### src/rtl/lcd_spi_arbiter.sv
// Round-robin arbiter that lends one shared SPI master to three LCD byte-burst requesters.
// A granted requester keeps ownership until its burst ends, it releases early, or the link stalls.
module lcd_spi_arbiter #(
  parameter logic [31:0] TIMEOUT = 32'd400000000,
  parameter int          TO_W    = 32
) (
  input  logic       i_clk,
  input  logic       i_rst_n,
  input  logic [2:0] i_req,
  input  logic [7:0] i_data0,
  input  logic [7:0] i_data1,
  input  logic [7:0] i_data2,
  input  logic [2:0] i_dc,
  input  logic [2:0] i_last,
  output logic [2:0] o_grant,
  output logic [2:0] o_ack,
  output logic       o_spi_start,
  output logic [7:0] o_spi_data,
  output logic       o_spi_dc,
  input  logic       i_spi_avail,
  input  logic       i_spi_busy,
  output logic       o_active,
  output logic       o_err
);

  typedef enum logic [1:0] {
    S_IDLE  = 2'd0,
    S_XFER  = 2'd1,
    S_DRAIN = 2'd2
  } state_t;

  localparam logic [TO_W-1:0] TO_LAST = TO_W'(TIMEOUT - 32'd1);
  localparam logic [TO_W-1:0] TO_ONE  = TO_W'(1);

  state_t          r_state;
  state_t          w_nextState;
  logic [2:0]      r_grant;
  logic [2:0]      w_nextGrant;
  logic [1:0]      r_ptr;
  logic [1:0]      w_nextPtr;
  logic [TO_W-1:0] r_cnt;
  logic [TO_W-1:0] w_nextCnt;
  logic            r_err;
  logic            w_nextErr;
  logic [1:0]      w_ownerIdx;
  logic [1:0]      w_ownerNext;
  logic [2:0]      w_pick;
  logic            w_ownerReq;
  logic            w_ownerLast;

  // Search ptr, ptr+1, ptr+2 (mod 3); descending loop lets the nearest candidate win.
  function automatic logic [2:0] rrPick(input logic [2:0] req, input logic [1:0] ptr);
    logic [1:0] idx;
    rrPick = 3'b000;
    for (int j = 2; j >= 0; j--) begin
      idx = 2'((int'(ptr) + j) % 3);
      if (req[idx]) begin
        rrPick = 3'b001 << idx;
      end
    end
  endfunction

  always_comb begin
    w_ownerIdx = 2'd0;
    case (r_grant)
      3'b010:  w_ownerIdx = 2'd1;
      3'b100:  w_ownerIdx = 2'd2;
      default: w_ownerIdx = 2'd0;
    endcase
  end

  assign w_pick      = rrPick(i_req, r_ptr);
  assign w_ownerReq  = i_req[w_ownerIdx];
  assign w_ownerLast = i_last[w_ownerIdx];
  assign w_ownerNext = (w_ownerIdx == 2'd2) ? 2'd0 : w_ownerIdx + 2'd1;

  always_comb begin
    o_spi_start = 1'b0;
    o_spi_data  = 8'h00;
    o_spi_dc    = 1'b0;
    o_ack       = 3'b000;
    if (r_state == S_XFER) begin
      o_spi_start = 1'b1;
      o_spi_dc    = i_dc[w_ownerIdx];
      o_ack       = r_grant & {3{i_spi_avail}};
      case (w_ownerIdx)
        2'd1:    o_spi_data = i_data1;
        2'd2:    o_spi_data = i_data2;
        default: o_spi_data = i_data0;
      endcase
    end
  end

  // A byte accepted in the same cycle the owner drops req is still acked before releasing.
  always_comb begin
    w_nextState = r_state;
    w_nextGrant = r_grant;
    w_nextPtr   = r_ptr;
    w_nextCnt   = r_cnt;
    w_nextErr   = r_err;
    case (r_state)
      S_IDLE: begin
        if (i_req != 3'b000) begin
          w_nextGrant = w_pick;
          w_nextCnt   = '0;
          w_nextState = S_XFER;
        end
      end
      S_XFER: begin
        if (i_spi_avail) begin
          w_nextCnt = '0;
          if (w_ownerLast || !w_ownerReq) begin
            w_nextState = S_DRAIN;
          end
        end else if (!w_ownerReq) begin
          w_nextState = S_DRAIN;
        end else if (r_cnt == TO_LAST) begin
          w_nextErr   = 1'b1;
          w_nextState = S_DRAIN;
        end else begin
          w_nextCnt = r_cnt + TO_ONE;
        end
      end
      S_DRAIN: begin
        if (!i_spi_busy) begin
          w_nextGrant = 3'b000;
          w_nextPtr   = w_ownerNext;
          w_nextState = S_IDLE;
        end
      end
      default: begin
        w_nextState = S_IDLE;
        w_nextGrant = 3'b000;
      end
    endcase
  end

  always_ff @(posedge i_clk or negedge i_rst_n) begin
    if (!i_rst_n) begin
      r_state <= S_IDLE;
      r_grant <= 3'b000;
      r_ptr   <= 2'd0;
      r_cnt   <= '0;
      r_err   <= 1'b0;
    end else begin
      r_state <= w_nextState;
      r_grant <= w_nextGrant;
      r_ptr   <= w_nextPtr;
      r_cnt   <= w_nextCnt;
      r_err   <= w_nextErr;
    end
  end

  assign o_grant  = r_grant;
  assign o_active = (r_state != S_IDLE);
  assign o_err    = r_err;

endmodule

### config.mk
export PLATFORM = ihp-sg13g2
export DESIGN_NAME = lcd_spi_arbiter
export DESIGN_NICKNAME = d
export VERILOG_FILES = /design/src/rtl/lcd_spi_arbiter.sv
export SDC_FILE = /design/constraint.sdc
export NUM_CORES = 1
export LEC_CHECK = 0
export ABC_AREA = 1
export BUFFER_PORTS_ARGS = -buffer_cell sg13g2_buf_2
export CAP_MARGIN = 20
export CORE_AREA = 18 18 108 111
export CTS_CLUSTER_DIAMETER = 200
export DETAILED_ROUTE_END_ITERATION = 8
export DIE_AREA = 0 0 126 129
export PLACE_DENSITY_LB_ADDON = 0.05
export SLEW_MARGIN = 25
export SYNTH_ARGS = -nofsm -noshare
export SYNTH_HDL_FRONTEND = slang
export SYNTH_SLANG_ARGS = --single-unit
### constraint.sdc
create_clock -name i_clk -period 2.9 [get_ports i_clk]
set_input_delay 0.145 -clock i_clk [delete_from_list [all_inputs] [get_ports i_clk]]
set_output_delay 0.145 -clock i_clk [all_outputs]
set_load 0.02 [all_outputs]
### ihp-sg13g2_excerpts/config.mk
# From ihp-sg13g2/config.mk (excerpt)
# The design's config.mk overrides what is set with ?=.
export DONT_USE_CELLS += \
sg13g2_lgcp_1 \
sg13g2_sighold \
sg13g2_slgcp_1 \
sg13g2_dfrbp_2
export CORE_MARGIN ?= 17.5
export PLACE_DENSITY ?= 0.65
export MIN_ROUTING_LAYER    ?= Metal2
export MAX_ROUTING_LAYER    ?= Metal5
### ihp-sg13g2_excerpts/tech.lef
# From ihp-sg13g2/lef/sg13g2_tech.lef (excerpt)
LAYER Metal2
  TYPE ROUTING ;
  DIRECTION VERTICAL ;
  PITCH 0.48 ;
  WIDTH 0.20 ;
END Metal2
LAYER Metal3
  TYPE ROUTING ;
  DIRECTION HORIZONTAL ;
  PITCH 0.42 ;
  WIDTH 0.20 ;
END Metal3
LAYER Metal4
  TYPE ROUTING ;
  DIRECTION VERTICAL ;
  PITCH 0.48 ;
  WIDTH 0.20 ;
END Metal4
LAYER Metal5
  TYPE ROUTING ;
  DIRECTION HORIZONTAL ;
  PITCH 0.42 ;
  WIDTH 0.20 ;
END Metal5
# From ihp-sg13g2/lef/sg13g2_stdcell.lef (excerpt)
SITE CoreSite
  CLASS CORE ;
  SIZE 0.48 BY 3.78 ;
END CoreSite
### ihp-sg13g2_excerpts/setRC.tcl
# From ihp-sg13g2/setRC.tcl (excerpt)
# kohm/um and pF/um, for estimates until the routed wires are extracted.
set_layer_rc -layer Metal2 -resistance 2.53519E-03 -capacitance 1.69121E-04
set_layer_rc -layer Metal3 -resistance 1.54329E-03 -capacitance 1.82832E-04
set_layer_rc -layer Metal4 -resistance 6.31424E-04 -capacitance 1.66454E-04
set_layer_rc -layer Metal5 -resistance 6.84051E-04 -capacitance 8.57431E-05
set_wire_rc -signal -resistance 2.07259E-03 -capacitance 1.73072E-04
set_wire_rc -clock -resistance 2.48603E-03 -capacitance 1.44812E-04
### ihp-sg13g2_excerpts/cells.lib
/* Parts of the Liberty data used for synthesis and timing (excerpt, values as in the source). It
   holds, for a selection of cell families, the type with the most total area after synthesis (run
   1). Some cells of the worst setup path after layout (run 1) are included. Delay tables are given
   for some arcs of that path. The other tables are samples, cut to their first index points.
   Everything else is left out. */
/* ihp-sg13g2/lib/sg13g2_stdcell_typ_1p20V_25C.lib */
library (sg13g2_stdcell_typ_1p20V_25C) {
  delay_model : table_lookup;
  capacitive_load_unit (1,pf);
  leakage_power_unit : "1pW";
  time_unit : "1ns";
  voltage_unit : "1V";
  input_threshold_pct_fall : 50;
  input_threshold_pct_rise : 50;
  nom_temperature : 25;
  nom_voltage : 1.2;
  output_threshold_pct_fall : 50;
  output_threshold_pct_rise : 50;
  slew_lower_threshold_pct_fall : 20;
  slew_lower_threshold_pct_rise : 20;
  slew_upper_threshold_pct_fall : 80;
  slew_upper_threshold_pct_rise : 80;
  operating_conditions (sg13g2_stdcell_typ_1p20V_25C) {
    process : 1;
    temperature : 25;
    voltage : 1.2;
  }
  lu_table_template (TIMING_DELAY_7x7ds1) {
    variable_1 : input_net_transition;
    variable_2 : total_output_net_capacitance;
  }
  power_lut_template (passive_POWER_7x1ds1) {
    variable_1 : input_transition_time;
  }
  cell (sg13g2_dfrbpq_1) {
    area : 48.9888;
    cell_leakage_power : 510.516;
    pin (Q) {
      direction : "output";
      function : "IQ";
      max_capacitance : 0.3;
    }
    pin (CLK) {
      direction : "input";
      capacitance : 0.00276968;
      rise_capacitance : 0.00296935;
      fall_capacitance : 0.00253673;
      internal_power () {
        rise_power (passive_POWER_7x1ds1) {
          index_1 ("0.0186, 0.0966, 0.174");
          values ( \
            "0.0110468, 0.0106605, 0.0106869" \
          );
        }
      }
    }
    pin (D) {
      direction : "input";
      capacitance : 0.00141962;
      rise_capacitance : 0.00140953;
      fall_capacitance : 0.00142972;
    }
    pin (RESET_B) {
      direction : "input";
      capacitance : 0.00508666;
      rise_capacitance : 0.00509659;
      fall_capacitance : 0.00507838;
    }
    ff (IQ,IQN) {
      clear : "RESET_B'";
      clocked_on : "CLK";
      next_state : "D";
    }
  }
  cell (sg13g2_inv_1) {
    area : 5.4432;
    cell_leakage_power : 63.0032;
    pin (Y) {
      direction : "output";
      function : "!(A)";
      max_capacitance : 0.3;
    }
    pin (A) {
      direction : "input";
      capacitance : 0.00286745;
      rise_capacitance : 0.0029192;
      fall_capacitance : 0.00281571;
    }
  }
  cell (sg13g2_nand2_1) {
    area : 7.2576;
    cell_leakage_power : 81.2456;
    pin (Y) {
      direction : "output";
      function : "!(A*B)";
      max_capacitance : 0.3;
      timing () {
        related_pin : "A";
        timing_sense : negative_unate;
        timing_type : combinational;
        cell_fall (TIMING_DELAY_7x7ds1) {
          index_1 ("0.0186, 0.0966, 0.174, 0.3294, 0.6408, 1.263, 2.5074");
          index_2 ("0.001, 0.0234, 0.039, 0.0648, 0.108, 0.18, 0.3");
          values ( \
            "0.0301493, 0.124142, 0.187883, 0.29313, 0.469409, 0.762919, 1.25192", \
            "0.0529312, 0.165599, 0.230177, 0.335584, 0.511926, 0.805905, 1.2946", \
            "0.0657727, 0.201198, 0.27019, 0.377409, 0.55381, 0.84744, 1.33675", \
            "0.083334, 0.257155, 0.338092, 0.455491, 0.636576, 0.930417, 1.41947", \
            "0.108238, 0.339725, 0.442995, 0.58445, 0.789091, 1.09727, 1.58804", \
            "0.142924, 0.458353, 0.594399, 0.778627, 1.03151, 1.38982, 1.91688", \
            "0.191579, 0.617376, 0.80621, 1.05328, 1.38733, 1.84044, 2.47157" \
          );
        }
      }
    }
    pin (A) {
      direction : "input";
      capacitance : 0.00288593;
      rise_capacitance : 0.00292764;
      fall_capacitance : 0.00284422;
    }
    pin (B) {
      direction : "input";
      capacitance : 0.00297812;
      rise_capacitance : 0.00309603;
      fall_capacitance : 0.0028602;
    }
  }
  cell (sg13g2_nor3_2) {
    area : 16.3296;
    pin (Y) {
      direction : "output";
      function : "!(A+B+C)";
      max_capacitance : 0.6;
      timing () {
        related_pin : "C";
        timing_sense : negative_unate;
        timing_type : combinational;
        cell_rise (TIMING_DELAY_7x7ds1) {
          index_1 ("0.0186, 0.0966, 0.174, 0.3294, 0.6408, 1.263, 2.5074");
          index_2 ("0.001, 0.0468, 0.078, 0.1296, 0.216, 0.36, 0.6");
          values ( \
            "0.0462979, 0.253526, 0.390759, 0.617562, 0.997037, 1.62928, 2.68308", \
            "0.0695274, 0.282839, 0.420789, 0.648393, 1.02916, 1.66096, 2.71514", \
            "0.0837911, 0.313448, 0.451341, 0.678827, 1.05892, 1.69223, 2.74592", \
            "0.103388, 0.372808, 0.514885, 0.74282, 1.1224, 1.75539, 2.80949", \
            "0.131708, 0.469908, 0.631673, 0.872589, 1.25616, 1.88833, 2.94145", \
            "0.171893, 0.606864, 0.806901, 1.08925, 1.50625, 2.1514, 3.20189", \
            "0.229713, 0.794729, 1.05377, 1.40776, 1.91268, 2.63493, 3.73142" \
          );
        }
      }
    }
    pin (A) {
      direction : "input";
      capacitance : 0.00575969;
      rise_capacitance : 0.00569391;
      fall_capacitance : 0.00582547;
    }
    pin (B) {
      direction : "input";
      capacitance : 0.0057518;
      rise_capacitance : 0.00575015;
      fall_capacitance : 0.00575344;
    }
    pin (C) {
      direction : "input";
      capacitance : 0.00557185;
      rise_capacitance : 0.00574315;
      fall_capacitance : 0.00540054;
    }
  }
}
The excerpt's cells in the synthesized netlist (run 1)
{ "synth_cells_by_type": {"columns": ["cell", "n", "area_um2"], "rows": [
  ["dfrbpq_1", 40, 1959.6],
  ["nand2_1", 49, 355.6],
  ["inv_1", 52, 283.0],
  ["nor3_2", 6, 98.0],
  ["other types (20)", 177, 1609.1],
  ["all cells", 324, 4305.3]
]} }

Slew, load and delay along the final worst setup path (run 1)
Extracted parasitics: loads include the wires, and delays are computed at the effective capacitance, not at the whole load.
{ "layout_path_start": {"path_kind": "register to register", "launch_clk_at_ns": 0.2261} }
{ "layout_arcs": {"columns": ["cell", "pins", "edge_in_out", "input_wire_delay_ns", "in_slew_ns", "output_load_pF", "cell_delay_ns", "out_arrival_ns"], "rows": [
  ["dfrbpq_1", "CLK -> Q", "rise -> rise", 0.0000, 0.0383, 0.0126, 0.1996, 0.4258],
  ["inv_1", "A -> Y", "rise -> fall", 0.0002, 0.0601, 0.0157, 0.0737, 0.4996],
  ["nor3_2", "C -> Y", "fall -> rise", 0.0001, 0.0618, 0.0339, 0.2102, 0.7100],
  ["inv_1", "A -> Y", "rise -> fall", 0.0006, 0.2409, 0.0122, 0.1147, 0.8253],
  ["nand2_1", "A -> Y", "fall -> rise", 0.0001, 0.0853, 0.0034, 0.0496, 0.8750],
  ["nand3_1", "A -> Y", "rise -> fall", 0.0000, 0.0373, 0.0039, 0.0680, 0.9430],
  ["nand2_1", "A -> Y", "fall -> rise", 0.0000, 0.0630, 0.0106, 0.0672, 1.0102],
  ["nor2b_1", "A -> Y", "rise -> fall", 0.0001, 0.0637, 0.0033, 0.0410, 1.0513],
  ["nor3_1", "C -> Y", "fall -> rise", 0.0000, 0.0262, 0.0073, 0.1139, 1.1652],
  ["nand2_1", "B -> Y", "rise -> fall", 0.0000, 0.1317, 0.0248, 0.1848, 1.3500],
  ["inv_1", "A -> Y", "fall -> rise", 0.0003, 0.1542, 0.0114, 0.0958, 1.4461],
  ["buf_1", "A -> X", "rise -> rise", 0.0000, 0.0771, 0.0460, 0.2032, 1.6493],
  ["nand2_1", "A -> Y", "rise -> fall", 0.0014, 0.1924, 0.0070, 0.1054, 1.7561],
  ["nor2_1", "B -> Y", "fall -> rise", 0.0000, 0.0780, 0.0090, 0.1032, 1.8593],
  ["nor2_1", "B -> Y", "rise -> fall", 0.0001, 0.0968, 0.0034, 0.0515, 1.9109],
  ["nor3_1", "C -> Y", "fall -> rise", 0.0000, 0.0327, 0.0020, 0.0689, 1.9798]
]} }
{ "layout_capture": {"arrival_ns": 1.9798, "t_required_ns": 3.0046, "slack_ns": 1.0248} }

==> impl_metrics.toml, run 1 <==
[outcome]
status = "completed"

[power]
cellLeakagePower_nw = 213.3
ir_drop_mv = 4.331
p_per_area_nw_per_um2 = 314.3

[yosys]
yosys-top-cells-count = "inv_1, nand2_1, dfrbpq_1, nor2_1, o21ai_1"
synth_ff_type = "dfrbpq_1"
synth.avg_cell_area_sq_um = 13.29
synth-seq-area-share_pct = 45.52
netlist.area_leader.share_pct = 45.52
synthCells = 324
ys_warn_count = 1
yosys-top-cells-area = "dfrbpq_1, nand2_1, inv_1"
syn_nets = 361
synth_area_leader_cell = "dfrbpq_1"
yosysMostFrequentCell = "inv_1"
ys_ff_latch = 40
synth_area_sq_um = 4306
ys_types = 24

[placed_design]
dp_cells = 386
port_buffers = 54
dp_hpwl_mm = 6.844
gp_congestion = 0.4850

[timing]
finalHoldViolations = 0
setup_violations = 0
post-route-period-util_pct = 64.66
worst_pin_slew_ns = 0.3293
fmax_mhz = 533.3
setup_tns_ns = 0
layout_min_cycle_time_ns = 1.875
rsz0062_at_grt = "false"
drv_fanout = 0
slew_viol_final = 0
clock_skew_ns = 0.005539
slew_headroom_pct = 86.87

[routing]
drc = 0
via_per_inst = 5.805
routed_wl_mm = 8.364
ant_nets = 0
wl_per_cell_um = 21.17
vias = 2293
drt_iter0_drc = 137
drt_pass1_iterations = 4

[global_routing]
first_global_vias = 2325
grt_overflow_total = 0
grt_max_degree = 9
grt_antenna_before_repair = 0
grt_first_pass_wirelength_mm = 13.86
grt_use_total_pct = 7.680

[die]
die-width_um = 126
dieHeight_um = 129
coreArea_sq_um = 8143
fp-row-count = 24
top_level_ports = 55
tapCellCount = 0
start_util_pct = 52.87
die_area_sq_um = 16250

[clock_tree]
clkSlewWorstSetupHoldPaths_ns = 0.04
postCtsSetupBuffers = 0
cts_tree = "done"
hold_buffers = 0
htree_levels = 3
clk_latency_ns = 0.23
clockBufferDepth = 2
clock-sinks = 40
cts-root-buf = "buf_4"
numCtsBuffers = 9
ctsResizeCount = 0

[finish]
areaGrowthSynthToFinish_pct = 15.72
layout.cells.non_filler = 395
drive_gt1_share_pct = 18.73
nNetsFinal = 434
diodes = 0

[critical_path]
r2r-start = "o_grant[1]$_DFFE_PN0P_"
r2r-end = "r_cnt[12]$_DFFE_PN0P_"
crit_type = "reg -> reg"
required_ns = 3.00
worstPathArrival_ns = 1.98
worst-path-max-fanout = 8
reg2regPathDepth = 15
cp-end-kind = "flip-flop"
startpoint_type = "flip-flop"
worst-r2r-setup-slack_ns = 1.02

[worst_hold_path]
hp-class = "in -> async"

[flow_run]
timing.max_cap.violations = 0
-- sequential cells by signal, summed over array words and instances, names as in the netlist --
signal,cells
o_err,1
o_grant,3
r_state,2
r_ptr,2
r_cnt,32
-- final cells by class --
type / count / area (sq um)
inverters: 52 / 283.0
flip-flops and latches: 40 / 1960
repair buffers: 68 / 591.5
clock buffers: 9 / 130.6
fillers: 462 / 3161
multi-input cells: 226 / 2018
-- cells by family after synthesis --
logic type | after synthesis | synth area share (%)
compound gates | 57 | 12.59
simple gates | 166 | 33.17
buf+inv | 58 | 7.628
xor+xnor | 2 | 0.6743
flops | 40 | 45.52
mux | 1 | 0.4214
-- where the power goes --
group          internal (mW)  total (mW)  switching (mW)
logic                  0.154       0.491           0.337
clock network          0.114       0.232           0.118
registers              0.819       0.843          0.0244
total                   1.09        1.57           0.479
-- placed cells by master, fill, tap and decap left out, drive strengths merged --
| cell type | count |
|---|---|
| dfrbpq | 40 |
| o21ai | 30 |
| nand2 | 50 |
| inv | 52 |
| a21oi | 16 |
| nor2 | 41 |
| nand3 | 27 |
| nand2b | 4 |
| xnor2 | 2 |
| and2 | 1 |
| nand4 | 9 |
| a21o | 3 |
| nor4 | 3 |
| buf | 77 |
| nor2b | 8 |
| mux2 | 1 |
| nor3 | 22 |
| a22oi | 8 |
| nand3b | 1 |
-- worst max-delay path, cell delays in order, from the launching register on --
cell and delay, ns:
dfrbpq_1 0.20, inv_1 0.07, nor3_2 0.21, inv_1 0.11
nand2_1 0.05, nand3_1 0.07, nand2_1 0.07, nor2b_1 0.04
nor3_1 0.11, nand2_1 0.18, inv_1 0.10, buf_1 0.20
nand2_1 0.11, nor2_1 0.10, nor2_1 0.05, nor3_1 0.07
-- layer usage --
layer	vias to the layer above	track usage [%]	wire [um]
Metal1	1245	-	-
Metal5	-	0	0
Metal2	1018	19.28	4487
Metal3	30	12.38	3782
Metal4	0	0	93
-- worst max path at each step --
stage	from	slack (ns)	end	depth (start not counted)
6_report	o_grant[1]$_DFFE_PN0P_	1.02	r_cnt[12]$_DFFE_PN0P_	15
5_1_grt	o_grant[1]$_DFFE_PN0P_	0.74	r_cnt[15]$_DFFE_PN0P_	15
4_1_cts	o_grant[1]$_DFFE_PN0P_	1.03	r_cnt[12]$_DFFE_PN0P_	15
3_5_place_dp	o_grant[1]$_DFFE_PN0P_	1.05	r_cnt[12]$_DFFE_PN0P_	15
3_3_place_gp	o_grant[1]$_DFFE_PN0P_	1.06	r_cnt[12]$_DFFE_PN0P_	15
2_1_floorplan	r_state[0]$_DFFE_PN0P_	1.41	r_cnt[6]$_DFFE_PN0P_	12
-- metrics by stage --
stage	hold WS [ns]	instance area (sq um)	worst slack, ns	power (mW)	utilization, %
global placement	0.2690	4852	1.061	1.340	59.58
global route	0.1112	4982	0.7431	1.665	61.19
CTS	0.1236	4982	1.033	1.578	61.19
detailed placement	0.2783	4852	1.046	1.347	59.58
floorplan	0.2420	4306	1.414	1.160	-
finish	0.1277	4982	1.025	1.566	61.19
(Power assumes the default switching activity.)
==> inputs of run 2 (changes only) <==
- ABC_AREA: 1 -> 0
- CORE_AREA: 18 18 108 111 -> 18 18 117 120
- DIE_AREA: 0 0 126 129 -> 0 0 135 138
- clock period: 2.9 -> 1.59 ns (I/O delays scaled with it)
==> run 2 against run 1 <==
Synthesized cell count grew 3.4%. Highest routed layer unchanged. Synthesized area is 12% higher. Core utilization fell by 1.7 points. Largest power group unchanged. Sequential share of layout area down 5.2 points. Power up 110%. Clock skew fell by 0.00091 ns. Fmax grew 25%. Critical path depth fell by 7. Register-to-register slack worse by 0.94 ns. Critical path type unchanged. Combinational power increased to 2.6 times the previous value. Flip-flop and latch count stayed put. Worst setup slack got worse by 0.94 ns. Largest cell class unchanged.
==> impl_metrics.toml, run 2 <==
[timing]
setup_violations = 0
finalHoldViolations = 0
layout_min_cycle_time_ns = 1.501
clock_skew_ns = 0.004632
worst_pin_slew_ns = 0.2912
slew_viol_final = 0
fmax_mhz = 666.3
drv_fanout = 0
slew_headroom_pct = 88.39
hold_ws_ns = 0.03347
post-route-period-util_pct = 94.40
rsz0062_at_grt = "false"

[global_routing]
grt_max_degree = 9
grt_first_pass_wirelength_mm = 15.93
grt_use_total_pct = 7.578
grt.metal4_usage_pct = 0.02446
grt_overflow_total = 0
use_metal3_pct = 12.76
busiest_layer = "Metal2"
grt_antenna_before_repair = 0
first_global_vias = 2710
grt_util_metal2_pct = 18.00

[routing]
drc = 0
routed_wl_mm = 9.825
drt_iter0_drc = 153
ant_nets = 0
wl_per_cell_um = 22.80
via_per_inst = 6.135
vias = 2644
drt_pass1_iterations = 4

[yosys]
yosys-top-cells-area = "dfrbpq_1, a21oi_1, and2_1"
synth_area_leader_cell = "dfrbpq_1"
synthCells = 335
synth-seq-area-share_pct = 40.68
ys_warn_count = 1
yosysMostFrequentCell = "dfrbpq_1"
syn_nets = 372
ys_ff_latch = 40
synth.avg_cell_area_sq_um = 14.38
ys_types = 30
synth_area_sq_um = 4817
netlist.area_leader.share_pct = 40.68
yosys-top-cells-count = "dfrbpq_1, a21oi_1, nor2_1, and2_1, nand2_1"
synth_ff_type = "dfrbpq_1"

[die]
fp-row-count = 26
tapCellCount = 0
start_util_pct = 49.81
dieHeight_um = 138
coreArea_sq_um = 9671
top_level_ports = 55
die_area_sq_um = 18630
die-width_um = 135

[finish]
layout.cells.non_filler = 431
areaGrowthSynthToFinish_pct = 19.36
final_cell_mix = "buf_2, buf_1, dfrbpq_1, nor2_1, a21oi_1"
final_common_cell = "buf_2"
nNetsFinal = 470
largest_reg_flops = 32
fillers = 534
diodes = 0
drive_gt1_share_pct = 18.79
final_util_pct = 59.46
largest-register = "r_cnt"

[placed_design]
port_buffers = 54
dp_hpwl_mm = 7.826
dp_cells = 412
gp_congestion = 0.5869

[clock_tree]
clockBufferDepth = 2
htree_levels = 3
clkSlewWorstSetupHoldPaths_ns = 0.04
cts-root-buf = "buf_4"
clk_latency_ns = 0.23
cts_tree = "done"
hold_buffers = 0
clock-sinks = 40
numCtsBuffers = 9

[critical_path]
startpoint_type = "flip-flop"
cp-end-kind = "flip-flop"
worst-path-max-fanout = 7
worst-r2r-setup-slack_ns = 0.09
crit_type = "reg -> reg"
r2r-end = "r_cnt[30]$_DFFE_PN0P_"
r2r-start = "r_cnt[18]$_DFFE_PN0P_"
required_ns = 1.70
worstPathArrival_ns = 1.61
reg2regPathDepth = 8

[flow_run]
timing.max_cap.violations = 0

[power]
p_per_area_nw_per_um2 = 574.0
ir_drop_mv = 5.349
cellLeakagePower_nw = 270.4

[outcome]
status = "completed"

[worst_hold_path]
hp-class = "in -> async"
-- run 2: cell count changes in the layout (fill, tap and decap cells not counted), moves of 8 or more --
| cell | delta |
|---|---|
| nand3_1 | -13 |
| inv_1 | -31 |
| and4_1 | +8 |
| nor3_1 | -11 |
| and2_1 | +26 |
| a21oi_1 | +13 |
| buf_1 | +28 |
| o21ai_1 | -10 |
| mux2_1 | +11 |
| nor2_1 | -10 |
| nand2_1 | -24 |
| a21o_1 | +8 |
| nand4_1 | +8 |
-- run 2: logic make-up after synthesis --
kind of cell              synth area share, %
buffers and inverters                   5.085
AOI/OAI and AO/OA                       15.51
muxes                                   4.520
xor gates and xnor gates                1.205
and+or+nand+nor                         33.00
DFF                                     40.68
-- run 2: layer usage --
metal   share of wire [%]  wire [um]
Metal2                 49       4860
Metal3                 47       4629
Metal4                3.4        335
Metal5                  0          0
-- run 2: layout make-up --
| class | instances | area [sq um] | share of cell area (%) |
|---|---|---|---|
| clock buffers | 9 | 130.6 | 2.272 |
| inverters | 21 | 114.3 | 1.988 |
| multi-input cells | 257 | 2644 | 45.98 |
| flip-flops and latches | 40 | 1963 | 34.14 |
| repair buffers | 104 | 898.1 | 15.62 |
-- run 2: worst max-delay path by stage --
stage                                 from                    end  slack, ns  depth (start not counted)
floorplan             r_cnt[0]$_DFFE_PN0P_  r_cnt[31]$_DFFE_PN0P_       0.14                          6
global placement      r_cnt[2]$_DFFE_PN0P_  r_cnt[31]$_DFFE_PN0P_     -0.009                          6
detailed placement    r_cnt[6]$_DFFE_PN0P_  r_cnt[31]$_DFFE_PN0P_      -0.04                          6
CTS                  r_cnt[20]$_DFFE_PN0P_   r_cnt[3]$_DFFE_PN0P_       0.07                          8
global route        o_grant[2]$_DFFE_PN0P_   r_cnt[7]$_DFFE_PN0P_      0.007                          8
finish               r_cnt[18]$_DFFE_PN0P_  r_cnt[30]$_DFFE_PN0P_       0.09                          8
-- run 2: repair_timing --
action,in CTS,in global routing
setup endpoints to repair,3,20
pin swaps,1,4
hold endpoints to repair,0,0
gates resized for setup,0,9
setup buffers,3,7
-- run 2: where the power goes --
group	internal, mW	switching (mW)
sequential	1.53	0.0810
combinational	0.482	0.788
clock	0.207	0.210
-- run 2: worst max-delay path, cell delays in order (launching register included) --
cell and delay [ns]:
dfrbpq_1 0.22, and4_1 0.20, and4_1 0.17, buf_1 0.10, nand4_1 0.18, and2_2 0.19
buf_4 0.11, a221oi_1 0.14, o21ai_1 0.07
-- run 2: per-stage QoR --
stage / cell area [sq um] / total power, mW / TNS [ns] / setup WS [ns]
after detailed placement: 5496 / 2.854 / -0.05350 / -0.03977
after floorplan: 4817 / 2.411 / 0 / 0.1449
after global routing: 5750 / 3.529 / 0 / 0.006810
after global placement: 5496 / 2.841 / -0.009105 / -0.009105
after CTS: 5655 / 3.280 / 0 / 0.07042
final: 5750 / 3.300 / 0 / 0.08910
